<file path="src/rtl/axi4s_uart_pkg.sv">
// Shared types and default framing bytes for the UART byte-stream deframer.
package axi4s_uart_pkg;

    typedef enum logic [1:0] {IDLE, BODY, ESC, DISCARD} deframer_state_t;

    localparam logic [7:0] DEF_START_BYTE  = 8'h7E;
    localparam logic [7:0] DEF_STOP_BYTE   = 8'h7F;
    localparam logic [7:0] DEF_ESCAPE_BYTE = 8'h7D;

    typedef struct packed {
        logic [7:0] tdata;
        logic       tlast;
        logic       tuser;
    } pkt_beat_t;

endpackage

</file>
<file path="src/rtl/axi4s_uart_deframer_if.sv">
// Byte-in / packet-out stream bundle of the deframer; m_pkt_tid exists only
// when AXI4S_DEFRAMER_TID_EN is defined.
interface axi4s_uart_deframer_if;

    logic       s_byte_tvalid;
    logic       s_byte_tready;
    logic [7:0] s_byte_tdata;
    logic       m_pkt_tvalid;
    logic       m_pkt_tready;
    logic [7:0] m_pkt_tdata;
    logic       m_pkt_tlast;
    logic       m_pkt_tuser;
`ifdef AXI4S_DEFRAMER_TID_EN
    logic [7:0] m_pkt_tid;

    modport slave (
        input  s_byte_tvalid, s_byte_tdata, m_pkt_tready,
        output s_byte_tready, m_pkt_tvalid, m_pkt_tdata, m_pkt_tlast, m_pkt_tuser, m_pkt_tid
    );
    modport master (
        output s_byte_tvalid, s_byte_tdata, m_pkt_tready,
        input  s_byte_tready, m_pkt_tvalid, m_pkt_tdata, m_pkt_tlast, m_pkt_tuser, m_pkt_tid
    );
`else
    modport slave (
        input  s_byte_tvalid, s_byte_tdata, m_pkt_tready,
        output s_byte_tready, m_pkt_tvalid, m_pkt_tdata, m_pkt_tlast, m_pkt_tuser
    );
    modport master (
        output s_byte_tvalid, s_byte_tdata, m_pkt_tready,
        input  s_byte_tready, m_pkt_tvalid, m_pkt_tdata, m_pkt_tlast, m_pkt_tuser
    );
`endif

endinterface

</file>
<file path="src/rtl/axi4s_deframer_outreg.sv">
// Single-entry AXI4-Stream output register; accepts a push in the same cycle
// the current beat drains, so it sustains one beat per cycle.
module axi4s_deframer_outreg
    import axi4s_uart_pkg::*;
(
    input  logic      aclk,
    input  logic      areset,
    input  logic      push_valid_i,
    input  pkt_beat_t push_beat_i,
    output logic      ready_o,
    output logic      m_tvalid_o,
    input  logic      m_tready_i,
    output pkt_beat_t m_beat_o
);

    logic      valid_q, valid_d;
    pkt_beat_t beat_q, beat_d;

    assign ready_o    = !valid_q || m_tready_i;
    assign m_tvalid_o = valid_q;
    assign m_beat_o   = beat_q;

    // NOTE: every output of a combinational block gets a default first, so no path can infer a latch.
    always_comb begin
        valid_d = valid_q;
        beat_d  = beat_q;
        if (push_valid_i) begin
            valid_d = 1'b1;
            beat_d  = push_beat_i;
        end else if (m_tready_i) begin
            valid_d = 1'b0;
        end
    end

    // NOTE: state registers use non-blocking assignments so every flop samples pre-edge values.
    always_ff @(posedge aclk) begin
        if (areset) begin
            valid_q <= 1'b0;
            beat_q  <= '0;
        end else begin
            valid_q <= valid_d;
            beat_q  <= beat_d;
        end
    end

endmodule

</file>
<file path="src/rtl/axi4s_uart_deframer.sv">
// START/STOP/ESCAPE byte-stream deframer producing AXI4-Stream packets.
// Optional packet id on m_pkt_tid: define AXI4S_DEFRAMER_TID_EN.
module axi4s_uart_deframer
    import axi4s_uart_pkg::*;
#(
    parameter logic [7:0]  START_BYTE  = DEF_START_BYTE,
    parameter logic [7:0]  STOP_BYTE   = DEF_STOP_BYTE,
    parameter logic [7:0]  ESCAPE_BYTE = DEF_ESCAPE_BYTE,
    parameter int unsigned MAX_LEN     = 256
) (
    input logic                   aclk,
    input logic                   areset,
    axi4s_uart_deframer_if.slave  bus
);

    localparam int LEN_W = $clog2(MAX_LEN + 1);
    typedef logic [LEN_W-1:0] len_t;
    localparam len_t LEN_MAX = len_t'(MAX_LEN);

    deframer_state_t state_q, state_d;
    logic [7:0]      hold_q, hold_d;
    logic            hold_valid_q, hold_valid_d;
    len_t            len_q, len_d;
    logic            disc_esc_q, disc_esc_d;

    logic       out_ready;
    logic       accept;
    logic [7:0] in_byte;
    logic       is_payload;
    logic       take_id;
    logic       push_valid;
    pkt_beat_t  push_beat;
    pkt_beat_t  out_beat;

`ifdef AXI4S_DEFRAMER_TID_EN
    logic       id_pending_q, id_pending_d;
    logic [7:0] frame_tid_q, frame_tid_d;
    logic [7:0] tid_q;
    assign take_id = id_pending_q;
`else
    assign take_id = 1'b0;
`endif

    assign bus.s_byte_tready = out_ready;
    assign accept  = bus.s_byte_tvalid && out_ready;
    assign in_byte = bus.s_byte_tdata;

    always_comb begin
        state_d      = state_q;
        hold_d       = hold_q;
        hold_valid_d = hold_valid_q;
        len_d        = len_q;
        disc_esc_d   = disc_esc_q;
        is_payload   = 1'b0;
        push_valid   = 1'b0;
        push_beat    = '0;
`ifdef AXI4S_DEFRAMER_TID_EN
        id_pending_d = id_pending_q;
        frame_tid_d  = frame_tid_q;
`endif
        if (accept) begin
            case (state_q)
                IDLE: begin
                    if (in_byte == START_BYTE) begin
                        state_d = BODY;
                        len_d   = '0;
`ifdef AXI4S_DEFRAMER_TID_EN
                        id_pending_d = 1'b1;
`endif
                    end
                end
                BODY: begin
                    if (in_byte == ESCAPE_BYTE) begin
                        state_d = ESC;
                    end else if (in_byte == STOP_BYTE || in_byte == START_BYTE) begin
                        // STOP closes cleanly; an unescaped START aborts and reopens.
                        push_valid   = hold_valid_q;
                        push_beat    = '{tdata: hold_q, tlast: 1'b1, tuser: (in_byte == START_BYTE)};
                        hold_valid_d = 1'b0;
                        len_d        = '0;
                        state_d      = (in_byte == STOP_BYTE) ? IDLE : BODY;
`ifdef AXI4S_DEFRAMER_TID_EN
                        id_pending_d = (in_byte == START_BYTE);
`endif
                    end else begin
                        is_payload = 1'b1;
                    end
                end
                ESC: begin
                    state_d    = BODY;
                    is_payload = 1'b1;
                end
                DISCARD: begin
                    if (disc_esc_q) begin
                        disc_esc_d = 1'b0;
                    end else if (in_byte == ESCAPE_BYTE) begin
                        disc_esc_d = 1'b1;
                    end else if (in_byte == STOP_BYTE) begin
                        state_d = IDLE;
                    end else if (in_byte == START_BYTE) begin
                        state_d = BODY;
                        len_d   = '0;
`ifdef AXI4S_DEFRAMER_TID_EN
                        id_pending_d = 1'b1;
`endif
                    end
                end
            endcase
        end

        if (is_payload) begin
            if (take_id) begin
`ifdef AXI4S_DEFRAMER_TID_EN
                frame_tid_d  = in_byte;
                id_pending_d = 1'b0;
`endif
            end else if (len_q == LEN_MAX) begin
                push_valid   = 1'b1;
                push_beat    = '{tdata: hold_q, tlast: 1'b1, tuser: 1'b1};
                hold_valid_d = 1'b0;
                disc_esc_d   = 1'b0;
                state_d      = DISCARD;
            end else begin
                push_valid   = hold_valid_q;
                push_beat    = '{tdata: hold_q, tlast: 1'b0, tuser: 1'b0};
                hold_d       = in_byte;
                hold_valid_d = 1'b1;
                len_d        = len_q + len_t'(1);
            end
        end
    end

    always_ff @(posedge aclk) begin
        if (areset) begin
            state_q      <= IDLE;
            hold_q       <= '0;
            hold_valid_q <= 1'b0;
            len_q        <= '0;
            disc_esc_q   <= 1'b0;
        end else begin
            state_q      <= state_d;
            hold_q       <= hold_d;
            hold_valid_q <= hold_valid_d;
            len_q        <= len_d;
            disc_esc_q   <= disc_esc_d;
        end
    end

`ifdef AXI4S_DEFRAMER_TID_EN
    // tid is loaded together with each beat so it cannot change under a stalled beat.
    always_ff @(posedge aclk) begin
        if (areset) begin
            id_pending_q <= 1'b0;
            frame_tid_q  <= '0;
            tid_q        <= '0;
        end else begin
            id_pending_q <= id_pending_d;
            frame_tid_q  <= frame_tid_d;
            if (push_valid) begin
                tid_q <= frame_tid_q;
            end
        end
    end

    assign bus.m_pkt_tid = tid_q;
`endif

    axi4s_deframer_outreg u_outreg (
        .aclk         (aclk),
        .areset       (areset),
        .push_valid_i (push_valid),
        .push_beat_i  (push_beat),
        .ready_o      (out_ready),
        .m_tvalid_o   (bus.m_pkt_tvalid),
        .m_tready_i   (bus.m_pkt_tready),
        .m_beat_o     (out_beat)
    );

    assign bus.m_pkt_tdata = out_beat.tdata;
    assign bus.m_pkt_tlast = out_beat.tlast;
    assign bus.m_pkt_tuser = out_beat.tuser;

endmodule
</file>
<file path="src/flat_wrapper.sv">
// flat-port wrapper written by rule: the top's interface ports become plain ports
module axi4s_uart_deframer_flat import axi4s_uart_pkg::*;
#(
    parameter logic [7:0]  START_BYTE  = DEF_START_BYTE,
    parameter logic [7:0]  STOP_BYTE   = DEF_STOP_BYTE,
    parameter logic [7:0]  ESCAPE_BYTE = DEF_ESCAPE_BYTE,
    parameter int unsigned MAX_LEN     = 256
)
  (aclk, areset, bus_s_byte_tvalid, bus_s_byte_tdata, bus_m_pkt_tready, bus_s_byte_tready, bus_m_pkt_tvalid, bus_m_pkt_tdata, bus_m_pkt_tlast, bus_m_pkt_tuser);
  axi4s_uart_deframer_if bus_i ();
  input logic aclk;
  input logic areset;
  input wire logic [$bits(bus_i.s_byte_tvalid)-1:0] bus_s_byte_tvalid;
  input wire logic [$bits(bus_i.s_byte_tdata)-1:0] bus_s_byte_tdata;
  input wire logic [$bits(bus_i.m_pkt_tready)-1:0] bus_m_pkt_tready;
  output wire logic [$bits(bus_i.s_byte_tready)-1:0] bus_s_byte_tready;
  output wire logic [$bits(bus_i.m_pkt_tvalid)-1:0] bus_m_pkt_tvalid;
  output wire logic [$bits(bus_i.m_pkt_tdata)-1:0] bus_m_pkt_tdata;
  output wire logic [$bits(bus_i.m_pkt_tlast)-1:0] bus_m_pkt_tlast;
  output wire logic [$bits(bus_i.m_pkt_tuser)-1:0] bus_m_pkt_tuser;
  assign bus_i.s_byte_tvalid = bus_s_byte_tvalid;
  assign bus_i.s_byte_tdata = bus_s_byte_tdata;
  assign bus_i.m_pkt_tready = bus_m_pkt_tready;
  assign bus_s_byte_tready = bus_i.s_byte_tready;
  assign bus_m_pkt_tvalid = bus_i.m_pkt_tvalid;
  assign bus_m_pkt_tdata = bus_i.m_pkt_tdata;
  assign bus_m_pkt_tlast = bus_i.m_pkt_tlast;
  assign bus_m_pkt_tuser = bus_i.m_pkt_tuser;
  axi4s_uart_deframer #(.START_BYTE(START_BYTE), .STOP_BYTE(STOP_BYTE), .ESCAPE_BYTE(ESCAPE_BYTE), .MAX_LEN(MAX_LEN)) u_core (.aclk(aclk), .areset(areset), .bus(bus_i));
endmodule
</file>
<file path="config.mk">
export PLATFORM = asap7
export DESIGN_NAME = axi4s_uart_deframer_flat
export DESIGN_NICKNAME = d
export VERILOG_FILES = /design/src/rtl/axi4s_uart_pkg.sv /design/src/rtl/axi4s_uart_deframer_if.sv /design/src/rtl/axi4s_deframer_outreg.sv /design/src/rtl/axi4s_uart_deframer.sv /design/src/flat_wrapper.sv
export SDC_FILE = /design/constraint.sdc
export NUM_CORES = 1
export LEC_CHECK = 0
export BUFFER_PORTS_ARGS = -buffer_cell BUFx4_ASAP7_75t_R
export CAP_MARGIN = 5
export CORE_MARGIN = 2
export CORE_UTILIZATION = 45
export CORNER = TC
export DETAILED_ROUTE_END_ITERATION = 8
export PLACE_DENSITY = 0.65
export REMOVE_ABC_BUFFERS = 1
export SYNTH_ARGS = -nofsm -noshare
export SYNTH_HDL_FRONTEND = slang
export SYNTH_HIERARCHICAL = 1
export SYNTH_MINIMUM_KEEP_SIZE = 0
export SYNTH_SLANG_ARGS = --single-unit
</file>
<file path="constraint.sdc">
# times in ps, capacitances in fF
create_clock -name aclk -period 442 [get_ports aclk]
set_input_delay 22.1 -clock aclk [delete_from_list [all_inputs] [get_ports aclk]]
set_output_delay 22.1 -clock aclk [all_outputs]
set_load 0.5 [all_outputs]
</file>
; Yosys cells after proc, flatten, opt, wreduce, memory -nomap -nowiden
; Cells that the tools add are included.
[totals]
reg_bits = 32
input_bits = 12
out_inout_bits = 12
wordCells = 81
[classes]
add_sub_neg = 1
n_eq_ne = 8
mux = 51
bitwise = 1
n_reduce_logical = 11
[ops]
columns = cell, n
row1 = 9-bit 2-to-1 mux, 9
row2 = 10-bit 2-to-1 mux, 5
row3 = 9-bit case mux with 3 select lines, 1
row4 = "8-bit by 7-bit equality test with 1-bit output, second input constant", 3
row5 = 1-bit 2-to-1 mux, 24
row6 = 2-bit 2-to-1 mux, 10
row7 = "9-bit by 1-bit adder with 9-bit output, second input constant", 1
row8 = "9-bit equality test, second input constant", 1
row9 = 2-bit case mux with 4 select lines, 1
row10 = 2-bit nonzero test, 4
row11 = "2-bit equality test, second input constant", 2
row12 = 4-bit AND reduction, 1
row13 = "2-bit by 1-bit equality test with 1-bit output, second input constant", 1
row14 = 2-bit logical NOT, 1
row15 = 1-bit logical OR, 2
row16 = "2-bit by 1-bit inequality test with 1-bit output, second input constant", 1
row17 = 1-bit case mux with 2 select lines, 1
row18 = 2-bit AND reduction, 1
row19 = 1-bit logical AND, 1
row20 = 1-bit logical NOT, 1
row21 = 1-bit inverter, 1

; Logic depth before layout (Yosys ltp)
; Gate-level depths: netlist (run 1).
[depth]
word_depth = 9
depth_mapped = 10
mapped_depth_nobuf = 8

; Modules after synthesis
; Netlist (run 1), hierarchy kept.
[modules_own_cells]
columns = mod, instances, cells_each, area_each_um2, seq_area_each_um2
row1 = axi4s_uart_deframer, 1, 149, 18.837, 6.124
row2 = axi4s_deframer_outreg, 1, 59, 7.130, 3.208

; Least setup slack after synthesis (run 1)
; OpenSTA, ideal clock, no wires.
[synth_path]
path_type = reg2reg
from = register u_core.u_outreg.valid_q, in the netlist u_core/u_outreg/m_tvalid_o
to = register u_core.u_outreg.beat_q, in the netlist u_core/u_outreg/m_beat_o[6]
setup_ps = 19.0
arrival_ps = 298.2
required_ps = 423.0
path_slack_ps = 124.8
stages_incl_launch_ff = 11
path_buffers = 3
synth_period_minus_slack_ps = 317.2
cell_sequence = DFFHQNx1 OR2x2 BUFx3 NAND2x1 OR3x1 OA21x2 BUFx3 OAI21x1 BUFx6f AND2x2 OA21x2
[synth_between]
elab_chain_cells = 5
word_cells_on_any_way = 8
classes_between = mux: 5 / reduce/logical: 3
[synth_rtl]
columns = item, line_no
row1 = start: declaration, axi4s_deframer_outreg.sv:16  ; logic valid_q, valid_d;
row2 = start signal: assignment, axi4s_deframer_outreg.sv:41  ; valid_q <= valid_d;
row3 = 1-bit logical NOT *, axi4s_deframer_outreg.sv:19  ; assign ready_o = !valid_q || m_tready_i;
row4 = 1-bit logical OR *, axi4s_deframer_outreg.sv:19
row5 = net bus_s_byte_tready, flat_wrapper.sv:16  ; output wire logic [$bits(bus_i.s_byte_tready)-1:0] bus_s_byte_tready;
row6 = 1-bit logical AND *, axi4s_uart_deframer.sv:45  ; assign accept = bus.s_byte_tvalid && out_ready;
row7 = 1-bit 2-to-1 mux, axi4s_uart_deframer.sv:61  ; if (accept) begin
row8 = 1-bit 2-to-1 mux *, axi4s_uart_deframer.sv:111  ; if (is_payload) begin
row9 = net u_core.push_valid, axi4s_uart_deframer.sv:31  ; logic push_valid;
row10 = end signal: assignment, axi4s_deframer_outreg.sv:42  ; beat_q <= beat_d;
row11 = end: declaration, axi4s_deframer_outreg.sv:17  ; pkt_beat_t beat_q, beat_d;
; The timed path passes the listed nets; every way through them passes the cells marked *.
; A chain may end at the register's enable or synchronous reset.

; Worst setup path in the final report (run 1)
[layout_path]
from = register u_core.state_q[1]
to = register u_core.u_outreg.beat_q, in the netlist u_core/u_outreg/m_beat_o[6]
[layout_between]
elab_chain_cells = 4
word_cells_on_any_way = 10
classes_between = eq/ne: 2 / mux: 8
[layout_rtl]
columns = item, line_no
row1 = start: declaration, axi4s_uart_deframer.sv:20  ; deframer_state_t state_q, state_d;
row2 = start signal: assignment, axi4s_uart_deframer.sv:141  ; state_q <= state_d;
row3 = 2-bit equality test or 2-bit by 1-bit equality test with 1-bit output (tied branches), axi4s_uart_deframer.sv:62  ; case (state_q)
row4 = 1-bit case mux with 2 select lines or 1-bit 2-to-1 mux (tied branches), axi4s_uart_deframer.sv:62
row5 = 1-bit 2-to-1 mux, axi4s_uart_deframer.sv:61
row6 = 1-bit 2-to-1 mux *, axi4s_uart_deframer.sv:111
row7 = net u_core.push_valid, axi4s_uart_deframer.sv:31
; Marked as above.

==> run summary, run 1 <==
For the pin with the worst max-slew slack, the measured transition is 159 ps. The layout overhead on the synthesized area is 13.0%. The path with the worst hold slack has its endpoint at u_core/u_outreg/m_tvalid_o. The number of distinct library cells after synthesis was 32. At the end of routability-driven placement, the weighted congestion stood at 0.546. The tools report the post-cts repair resize count as 0. Setup repair after global routing left no endpoint under its margin. After detailed routing, the number of vias per cell comes to 6.07. The hold-fix buffer count after cts came out at 1. The H-tree was split into 2 levels.

In the routed design, unresolved DRC markers number 0. The number of buffers inserted during clock tree synthesis is 5. Summed over all cells, the static leakage comes to 28.4 nW. Along the worst path, the maximum fanout reaches 21. Data on the critical path is required at its endpoint by 481 ps. Largest net degree at the start of global routing: 22. The logs give 0.504 for the worst slew margin relative to its limit and 26.0 sq um for the post-synth design cell area.

The register bit total from synthesis is 32. The proportion of synthesized chip area in sequential cells came out at 0.359. For this block, wires on M2 add up to 180 um.

Nature of the critical path endpoint: a register. The proportion of layout cells with a drive suffix above 1 is 0.370, and the effective utilization at floorplan is 0.475. Dividing total power by cell area gives a power density of 5330 nW/um^2.

The number of ports placed on the die boundary is 24, and the vertical die dimension is 11.6 um. In this run the critical register-to-register path is captured at u_core/u_outreg/m_beat_o[6]. Setup violations remaining at the end of the flow were counted as 0. The later pin in the worst-skew pair is clocked with a latency of 50 ps.

The number of port buffers works out to 23. The die width was 11.6 um; the cell area after layout was 29.3 sq um. The number of global-route vias before repair was 1597. The tree is rooted in a BUFx2_ASAP7_75t_R. Data on the critical path arrives at its endpoint at 400 ps.

Clock-pin slew was measured on the worst setup and hold paths at 29 ps. The floorplan has 27 rows. The final layout contains routed wiring with a total length of 422 um.

Total global routing track utilization: 0.0399. The tools report the worst setup skew after layout as 3.81 ps. The category of the most critical setup path is register to register. The layout has 312 filler cells.

The setup TNS after final layout came out at 0 ps. TritonCTS built the clock tree. The share of async-settable or async-resettable flops after synthesis is 0. The logs give 319 um for the placed wire-length estimate and 1725 for the number of vias in the routed layout.

Worst reg-to-reg setup slack: 80 ps. The most instantiated flip-flop cell in the synthesis netlist is DFFHQNx1_ASAP7_75t_R. The largest voltage drop on the vdd net is 1140 uV, and the wire length on M3 is 194 um.

Clock tree synthesis found a total of 32 sinks. Synthesis produced a netlist whose cell count is 208. The run gives 69 as the number of DRC markers after the initial detailed-route iteration. The synthesized area divided by synthesized cell count was 0.125 sq um; the part of the cycle the worst path needs was 0.818. For the first-pass iteration count of the detailed router, the log shows 4. 0 antenna diodes ended up in the layout.

The count of nets left with antenna violations once routing finished came out at 0. The startpoint identified for the worst hold timing path is bus_m_pkt_tready. In the final layout, flip-flops and latches occupy 9.33 sq um. The buffer count from post-CTS setup fixing was 0; the total number of yosys warnings was 34. The first global-routing pass estimated 714 um of wire. Along the worst hold path, the cell count comes to 3.

The run finished with clean final reports. After layout, the worst setup slack is 80.5 ps. For this run, the top clock speed supported by timing is 2770 MHz. The multi-input combinational cells in the finished layout cover a total of 14.1 sq um. Sort of element at the start of the critical path: a register. The clock passes through at most 2 buffers. At the placement stage, the worst setup path has a slack of 77.8 ps.

Classification of the worst-slack hold path: primary input to register. The run gives 54.7 sq um as the area inside the core boundary. After detailed routing, the M4 layer carries 26 um of wire.

The standard cell area after detailed placement was 28.6 sq um. The sum of overflow across all layers after global routing is 0, and the average wire length per cell after detail routing is 1.49 um. The final number of hold-violating endpoints was 0; the total die area was 134 sq um.

The run gives 242 as the net count of the finished layout. The max-slew violation count came out at 0. The clock period could shrink to 362 ps. The reported max-cap violation count is 0. The tools report the startpoint of the worst-slack reg-to-reg timing path as u_core/state_q[1]. The number of cell instances on the worst register-to-register path came out at 6.
## synth_stat cells, types with 3 or more instances
master                instances  area, sq um
AOI21x1_ASAP7_75t_R           5        0.583
INVx1_ASAP7_75t_R            29         1.27
OR2x2_ASAP7_75t_R             3        0.262
BUFx3_ASAP7_75t_R             3        0.262
OA211x2_ASAP7_75t_R          12         1.40
OA21x2_ASAP7_75t_R           19         1.94
AND3x1_ASAP7_75t_R           12         1.05
NOR2x1_ASAP7_75t_R           22         1.92
OR3x1_ASAP7_75t_R             7        0.612
DFFHQNx1_ASAP7_75t_R         32         9.33
NAND2x1_ASAP7_75t_R          13         1.14
AND2x2_ASAP7_75t_R           14         1.22
OR4x1_ASAP7_75t_R             4        0.408
OAI21x1_ASAP7_75t_R           5        0.583
AND4x1_ASAP7_75t_R            3        0.306
AO21x1_ASAP7_75t_R            6        0.525
## final cells by class
type	count	share of cell area
multi-input cells	138	0.481
flip-flops and latches	32	0.318
repair buffers	24	0.0825
well taps	54	0.0537
inverters	29	0.0432
clock buffers	7	0.0219
## metrics by stage
step / std cells / hold WS [ps] / power (mW) / utilization
after floorplan: 199 / 16.8 / 0.104 / -
after global routing: 284 / 2.04 / 0.161 / 0.536
final: 284 / 5.31 / 0.156 / 0.536
after detailed placement: 276 / 48.5 / 0.109 / 0.523
after CTS: 284 / 2.92 / 0.157 / 0.536
after global placement: 276 / 48.1 / 0.109 / 0.523
## layout by cell type, fill, tap and decap left out
| cell type | Yosys | layout |
|---|---|---|
| OR4x1_ASAP7_75t_R | 4 | 4 |
| AOI221x1_ASAP7_75t_R | 1 | 1 |
| AO211x2_ASAP7_75t_R | 1 | 1 |
| AND3x1_ASAP7_75t_R | 12 | 12 |
| BUFx4_ASAP7_75t_R | 0 | 23 |
| AND4x2_ASAP7_75t_R | 2 | 2 |
| AO32x1_ASAP7_75t_R | 1 | 1 |
| BUFx2_ASAP7_75t_R | 1 | 7 |
| NOR3x1_ASAP7_75t_R | 1 | 1 |
| NAND2x1_ASAP7_75t_R | 13 | 13 |
| OR3x1_ASAP7_75t_R | 7 | 7 |
| INVx1_ASAP7_75t_R | 29 | 29 |
| AO31x2_ASAP7_75t_R | 1 | 1 |
| BUFx10_ASAP7_75t_R | 0 | 1 |
| AND3x4_ASAP7_75t_R | 1 | 1 |
| AND5x1_ASAP7_75t_R | 1 | 1 |
| NOR2x1_ASAP7_75t_R | 22 | 22 |
| AND2x2_ASAP7_75t_R | 14 | 14 |
| OA211x2_ASAP7_75t_R | 12 | 12 |
| OA21x2_ASAP7_75t_R | 19 | 19 |
| NAND3x1_ASAP7_75t_R | 1 | 1 |
| DFFHQNx1_ASAP7_75t_R | 32 | 32 |
| XOR2x2_ASAP7_75t_R | 1 | 1 |
| AOI22x1_ASAP7_75t_R | 1 | 1 |
| OAI21x1_ASAP7_75t_R | 5 | 5 |
| OR2x2_ASAP7_75t_R | 3 | 3 |
| AOI211x1_ASAP7_75t_R | 1 | 1 |
| AOI21x1_ASAP7_75t_R | 5 | 5 |
| AO21x1_ASAP7_75t_R | 6 | 6 |
| AND4x1_ASAP7_75t_R | 3 | 3 |
## logic make-up after synthesis
group / count (synthesis) / synth area share
buffers and inverters: 38 / 0.0977
flip-flops: 32 / 0.359
AO/OA/AOI/OAI: 53 / 0.236
XOR/XNOR: 1 / 0.00618
AND/OR/NAND/NOR: 84 / 0.300
## where the power goes
group / internal (mW) / switching, mW / total [mW]
Combinational: 0.00722 / 0.00841 / 0.0157
Sequential: 0.0874 / 0.00187 / 0.0893
Clock: 0.0232 / 0.0283 / 0.0516
## state kept, by name (all words and copies together), names as in the netlist
signal / flops
u_core/u_outreg/m_beat_o: 10
u_core/len_q: 9
u_core/hold_q: 8
u_core/state_q: 2
u_core/disc_esc_q: 1
u_core/hold_valid_q: 1
u_core/u_outreg/m_tvalid_o: 1
## layer usage
| metal | GRT usage | part of all wire |
|---|---|---|
| M5 | 0.0169 | 0.047 |
| M4 | 0.0167 | 0.062 |
| M7 | 0 | 0 |
| M2 | 0.0873 | 0.43 |
| M3 | 0.0744 | 0.46 |
| M6 | 0 | 0 |
## worst max-delay path, cell delays in order, from the launching register on
cell and delay (ps):
DFFHQNx1_ASAP7_75t_R 77, INVx1_ASAP7_75t_R 34, OR3x1_ASAP7_75t_R 41, OA21x2_ASAP7_75t_R 48, OAI21x1_ASAP7_75t_R 85, AND2x2_ASAP7_75t_R 42
OA21x2_ASAP7_75t_R 21
## worst max-delay path by stage
stage	start	endpoint	slack (ps)
3_5_place_dp	u_core/u_outreg/m_tvalid_o	u_core/u_outreg/m_beat_o[6]	78
3_3_place_gp	u_core/u_outreg/m_tvalid_o	u_core/u_outreg/m_beat_o[6]	82
6_report	u_core/state_q[1]	u_core/u_outreg/m_beat_o[6]	80
5_1_grt	u_core/state_q[1]	u_core/u_outreg/m_beat_o[6]	64
4_1_cts	u_core/state_q[1]	u_core/u_outreg/m_beat_o[6]	79
2_1_floorplan	u_core/u_outreg/m_tvalid_o	u_core/u_outreg/m_beat_o[6]	101
Note: power is estimated with default switching activity, not from simulation.
==> inputs of run 2 (changes only) <==
==> constraint.sdc (replaced) <==
# times in ps, capacitances in fF
create_clock -name aclk -period 360 [get_ports aclk]
set_input_delay 18 -clock aclk [delete_from_list [all_inputs] [get_ports aclk]]
set_output_delay 18 -clock aclk [all_outputs]
set_load 0.5 [all_outputs]
==> run summary, run 2 (same netlist as run 1, synthesis figures left out) <==
Across all setup checks in the final design, the least slack found is 45.8 ps. The largest voltage drop on the vdd net is 1430 uV, and the first-pass iteration count of the detailed router is 2. In the final timing run, aggregate negative setup slack is 0 ps. In this run the tool buffered the top-level ports with 23 buffer cells.

The number of cells in the design after placement was 279. The cell sitting at the root of the clock tree is a BUFx2_ASAP7_75t_R. The combinational share of power came out at 0.108. Setup repair after global routing left no endpoint under its margin. The number of fill cells in the layout was 300.

The post-route minimum period works out to 314 ps. Sort of element at the start of the critical path: a register. The clock passes through at most 2 buffers. The internal power of the cells totals 141 uW. The detailed router put a total of 182 um of wire on M2.

The clock latency on the worst-skew pair is 50 ps. For the total global routing track utilization, the log shows 0.0399. In this run the most critical hold path is launched from areset. The effective utilization at floorplan was 0.475; the flip-flop count of the largest register after layout was 10. The area of all sequential standard cells was 9.33 sq um; the area inside the core boundary was 54.7 sq um. Dividing the detail-routed wire length by the instance count gives 1.49 um. The number of buffers inserted during clock tree synthesis is 5. Detailed routing placed a total of 24 um of wire on M4. Nature of the critical path endpoint: a register. For this run, design rule violations remaining after detail routing come to 0.

Total die area: 134 sq um. During I/O placement, the number of pins put on the boundary was 24. The tools report the number of global-route vias before repair as 1614. For this design the ratio of total power to cell area is 6360 nW/um^2. The worst register-to-register path begins at u_core/u_outreg/m_tvalid_o. Entering global routing, the biggest net connects 22 pins.

Net switching share of the total power: 0.252. The worst setup skew after layout was 3.91 ps; the part of the cycle the worst path needs was 0.873. For the arrival time reported for the critical path endpoint, the log shows 363 ps. Once layout is complete, the cells apart from fillers number 288. For this design, the sink count on the clock tree is 32. The proportion of layout cells with a drive suffix above 1 came out at 0.380. Clock-pin slew was measured on the worst setup and hold paths at 30 ps.

In this run, post-CTS repair resized a total of 0 instances. Walking the worst path, the cells encountered are OR2x2, AND2x2, NAND2x1, AOI21x1, NAND2x1, OAI21x1, BUFx3, AND2x2, OA21x2. Leading cell type in the layout, fill and taps excluded: DFFHQNx1_ASAP7_75t_R. Summing over every cut layer, the via total after detailed routing is 1752. The die width works out to 11.6 um. Largest incremental delay on the critical path: 57 ps. For the pin with the worst max-slew slack, the measured transition is 119 ps. The largest fanout on the critical path is 21.

Leakage power: 28.9 nW. The flow ran to the end, and the final reports show no timing, DRC or antenna violations. The critical path is of the register to register type. In the layout the commonest cells are DFFHQNx1_ASAP7_75t_R, INVx1_ASAP7_75t_R, BUFx4_ASAP7_75t_R, NOR2x1_ASAP7_75t_R, OA21x2_ASAP7_75t_R. The tools report the global-route wire length before repair as 722 um.

For the remaining antenna violation count after routing, the log shows 0. The tool flagged a number of max-cap violations equal to 0. Summing all multi-input logic gate instances after layout gives 14.1 sq um. The critical-path cell with the highest stage delay was DFFHQNx1_ASAP7_75t_R. The worst slew margin relative to its limit is 0.627.

TritonCTS built the clock tree. The run gives 0.579 as the sequential cell fraction of total power. In this run the vertical extent of the chip is 11.6 um. The clock tree synthesis step divided the H-tree into 2 levels. The number of antenna diodes in the final layout is 0. The congestion estimate from routability-driven global placement came to 0.515. The switching power of the nets was 47.4 uW.

The maximum achievable frequency was 3180 MHz. The run gives 428 um as the routed wire length. Wire segments on M3 add up to 197 um in the final route. In the routed layout, each cell is associated on average with a via count of 6.08. For the worst hold margin, the log shows 3.29 ps. The critical path starts at u_core/u_outreg/m_tvalid_o. The path class of the tightest hold or removal check is primary input to register. The buffer count from post-CTS setup fixing was 0. The max-slew violation count came out at 0. The total of endpoints with negative setup slack in the final report was 0.

The floorplan has 27 rows. The layout overhead on the synthesized area is 14.1%. For this run the aggregate overflow at the end of global routing stands at 0.

The worst setup timing slack at the placement stage was 50.7 ps; the critical path required time was 409 ps. The tools report the placed wire-length estimate as 327 um. The net count of the finished layout was 246; the clock power share was 0.313.

The run gives 0 as the final number of hold-violating endpoints. For this block, the initial DRC count from the detailed router was 20.
==> run 2: power by group through the flow <==
stage | Clock (mW) | Combinational, mW | Sequential, mW
CTS | 0.0604 | 0.0205 | 0.109
finish | 0.0589 | 0.0204 | 0.109
global route | 0.0636 | 0.0215 | 0.109
detailed placement | 0 | 0.0202 | 0.114
global placement | 0 | 0.0202 | 0.114
floorplan | 0 | 0.0131 | 0.114
==> run 2: area by class of cell <==
cell class	count	area share
Tap cell	54	0.0531
Clock buffer	7	0.0202
Timing Repair Buffer	28	0.0930
Sequential cell	32	0.315
Multi-Input combinational cell	138	0.476
Inverter	29	0.0428
==> run 2: layer usage <==
metal / vias to the layer above / share of wire / global-route usage
M1: 752 / - / -
M2: 914 / 0.43 / 0.0887
M3: 62 / 0.46 / 0.0737
M4: 24 / 0.056 / 0.0150
M5: 0 / 0.056 / 0.0178
M6: 0 / 0 / 0
M7: - / 0 / 0
==> run 2: final timing paths <==
kind	end	slack, ps	cells after the start
worst min-delay path	u_core/state_q[1]	3	3
worst min register to register	u_core/len_q[6]	66	1
worst max-delay path	u_core/u_outreg/m_beat_o[4]	46	9
worst max register to register	u_core/u_outreg/m_beat_o[4]	46	9
==> run 2: worst max-delay path, delay by kind of cell (launching register included) <==
family                 cells  cell delay (ps)
AOI/OAI and AO/OA          3               63
buffers and inverters      1               38
DFF                        1               57
and+or+nand+nor            5              150
==> run 2: timing repair <==
| item | 4_1_cts | 5_1_grt |
|---|---|---|
| hold buffers | 2 | 0 |
| setup endpoints to repair | 0 | 0 |
| hold endpoints to repair | 4 | 0 |
==> run 2: through the flow <==
stage,util,cell area [sq um],power [mW]
finish,0.541,29.6,0.188
global route,0.541,29.6,0.194
global placement,0.528,28.9,0.134
detailed placement,0.528,28.9,0.134
floorplan,-,24.7,0.127
CTS,0.541,29.6,0.190
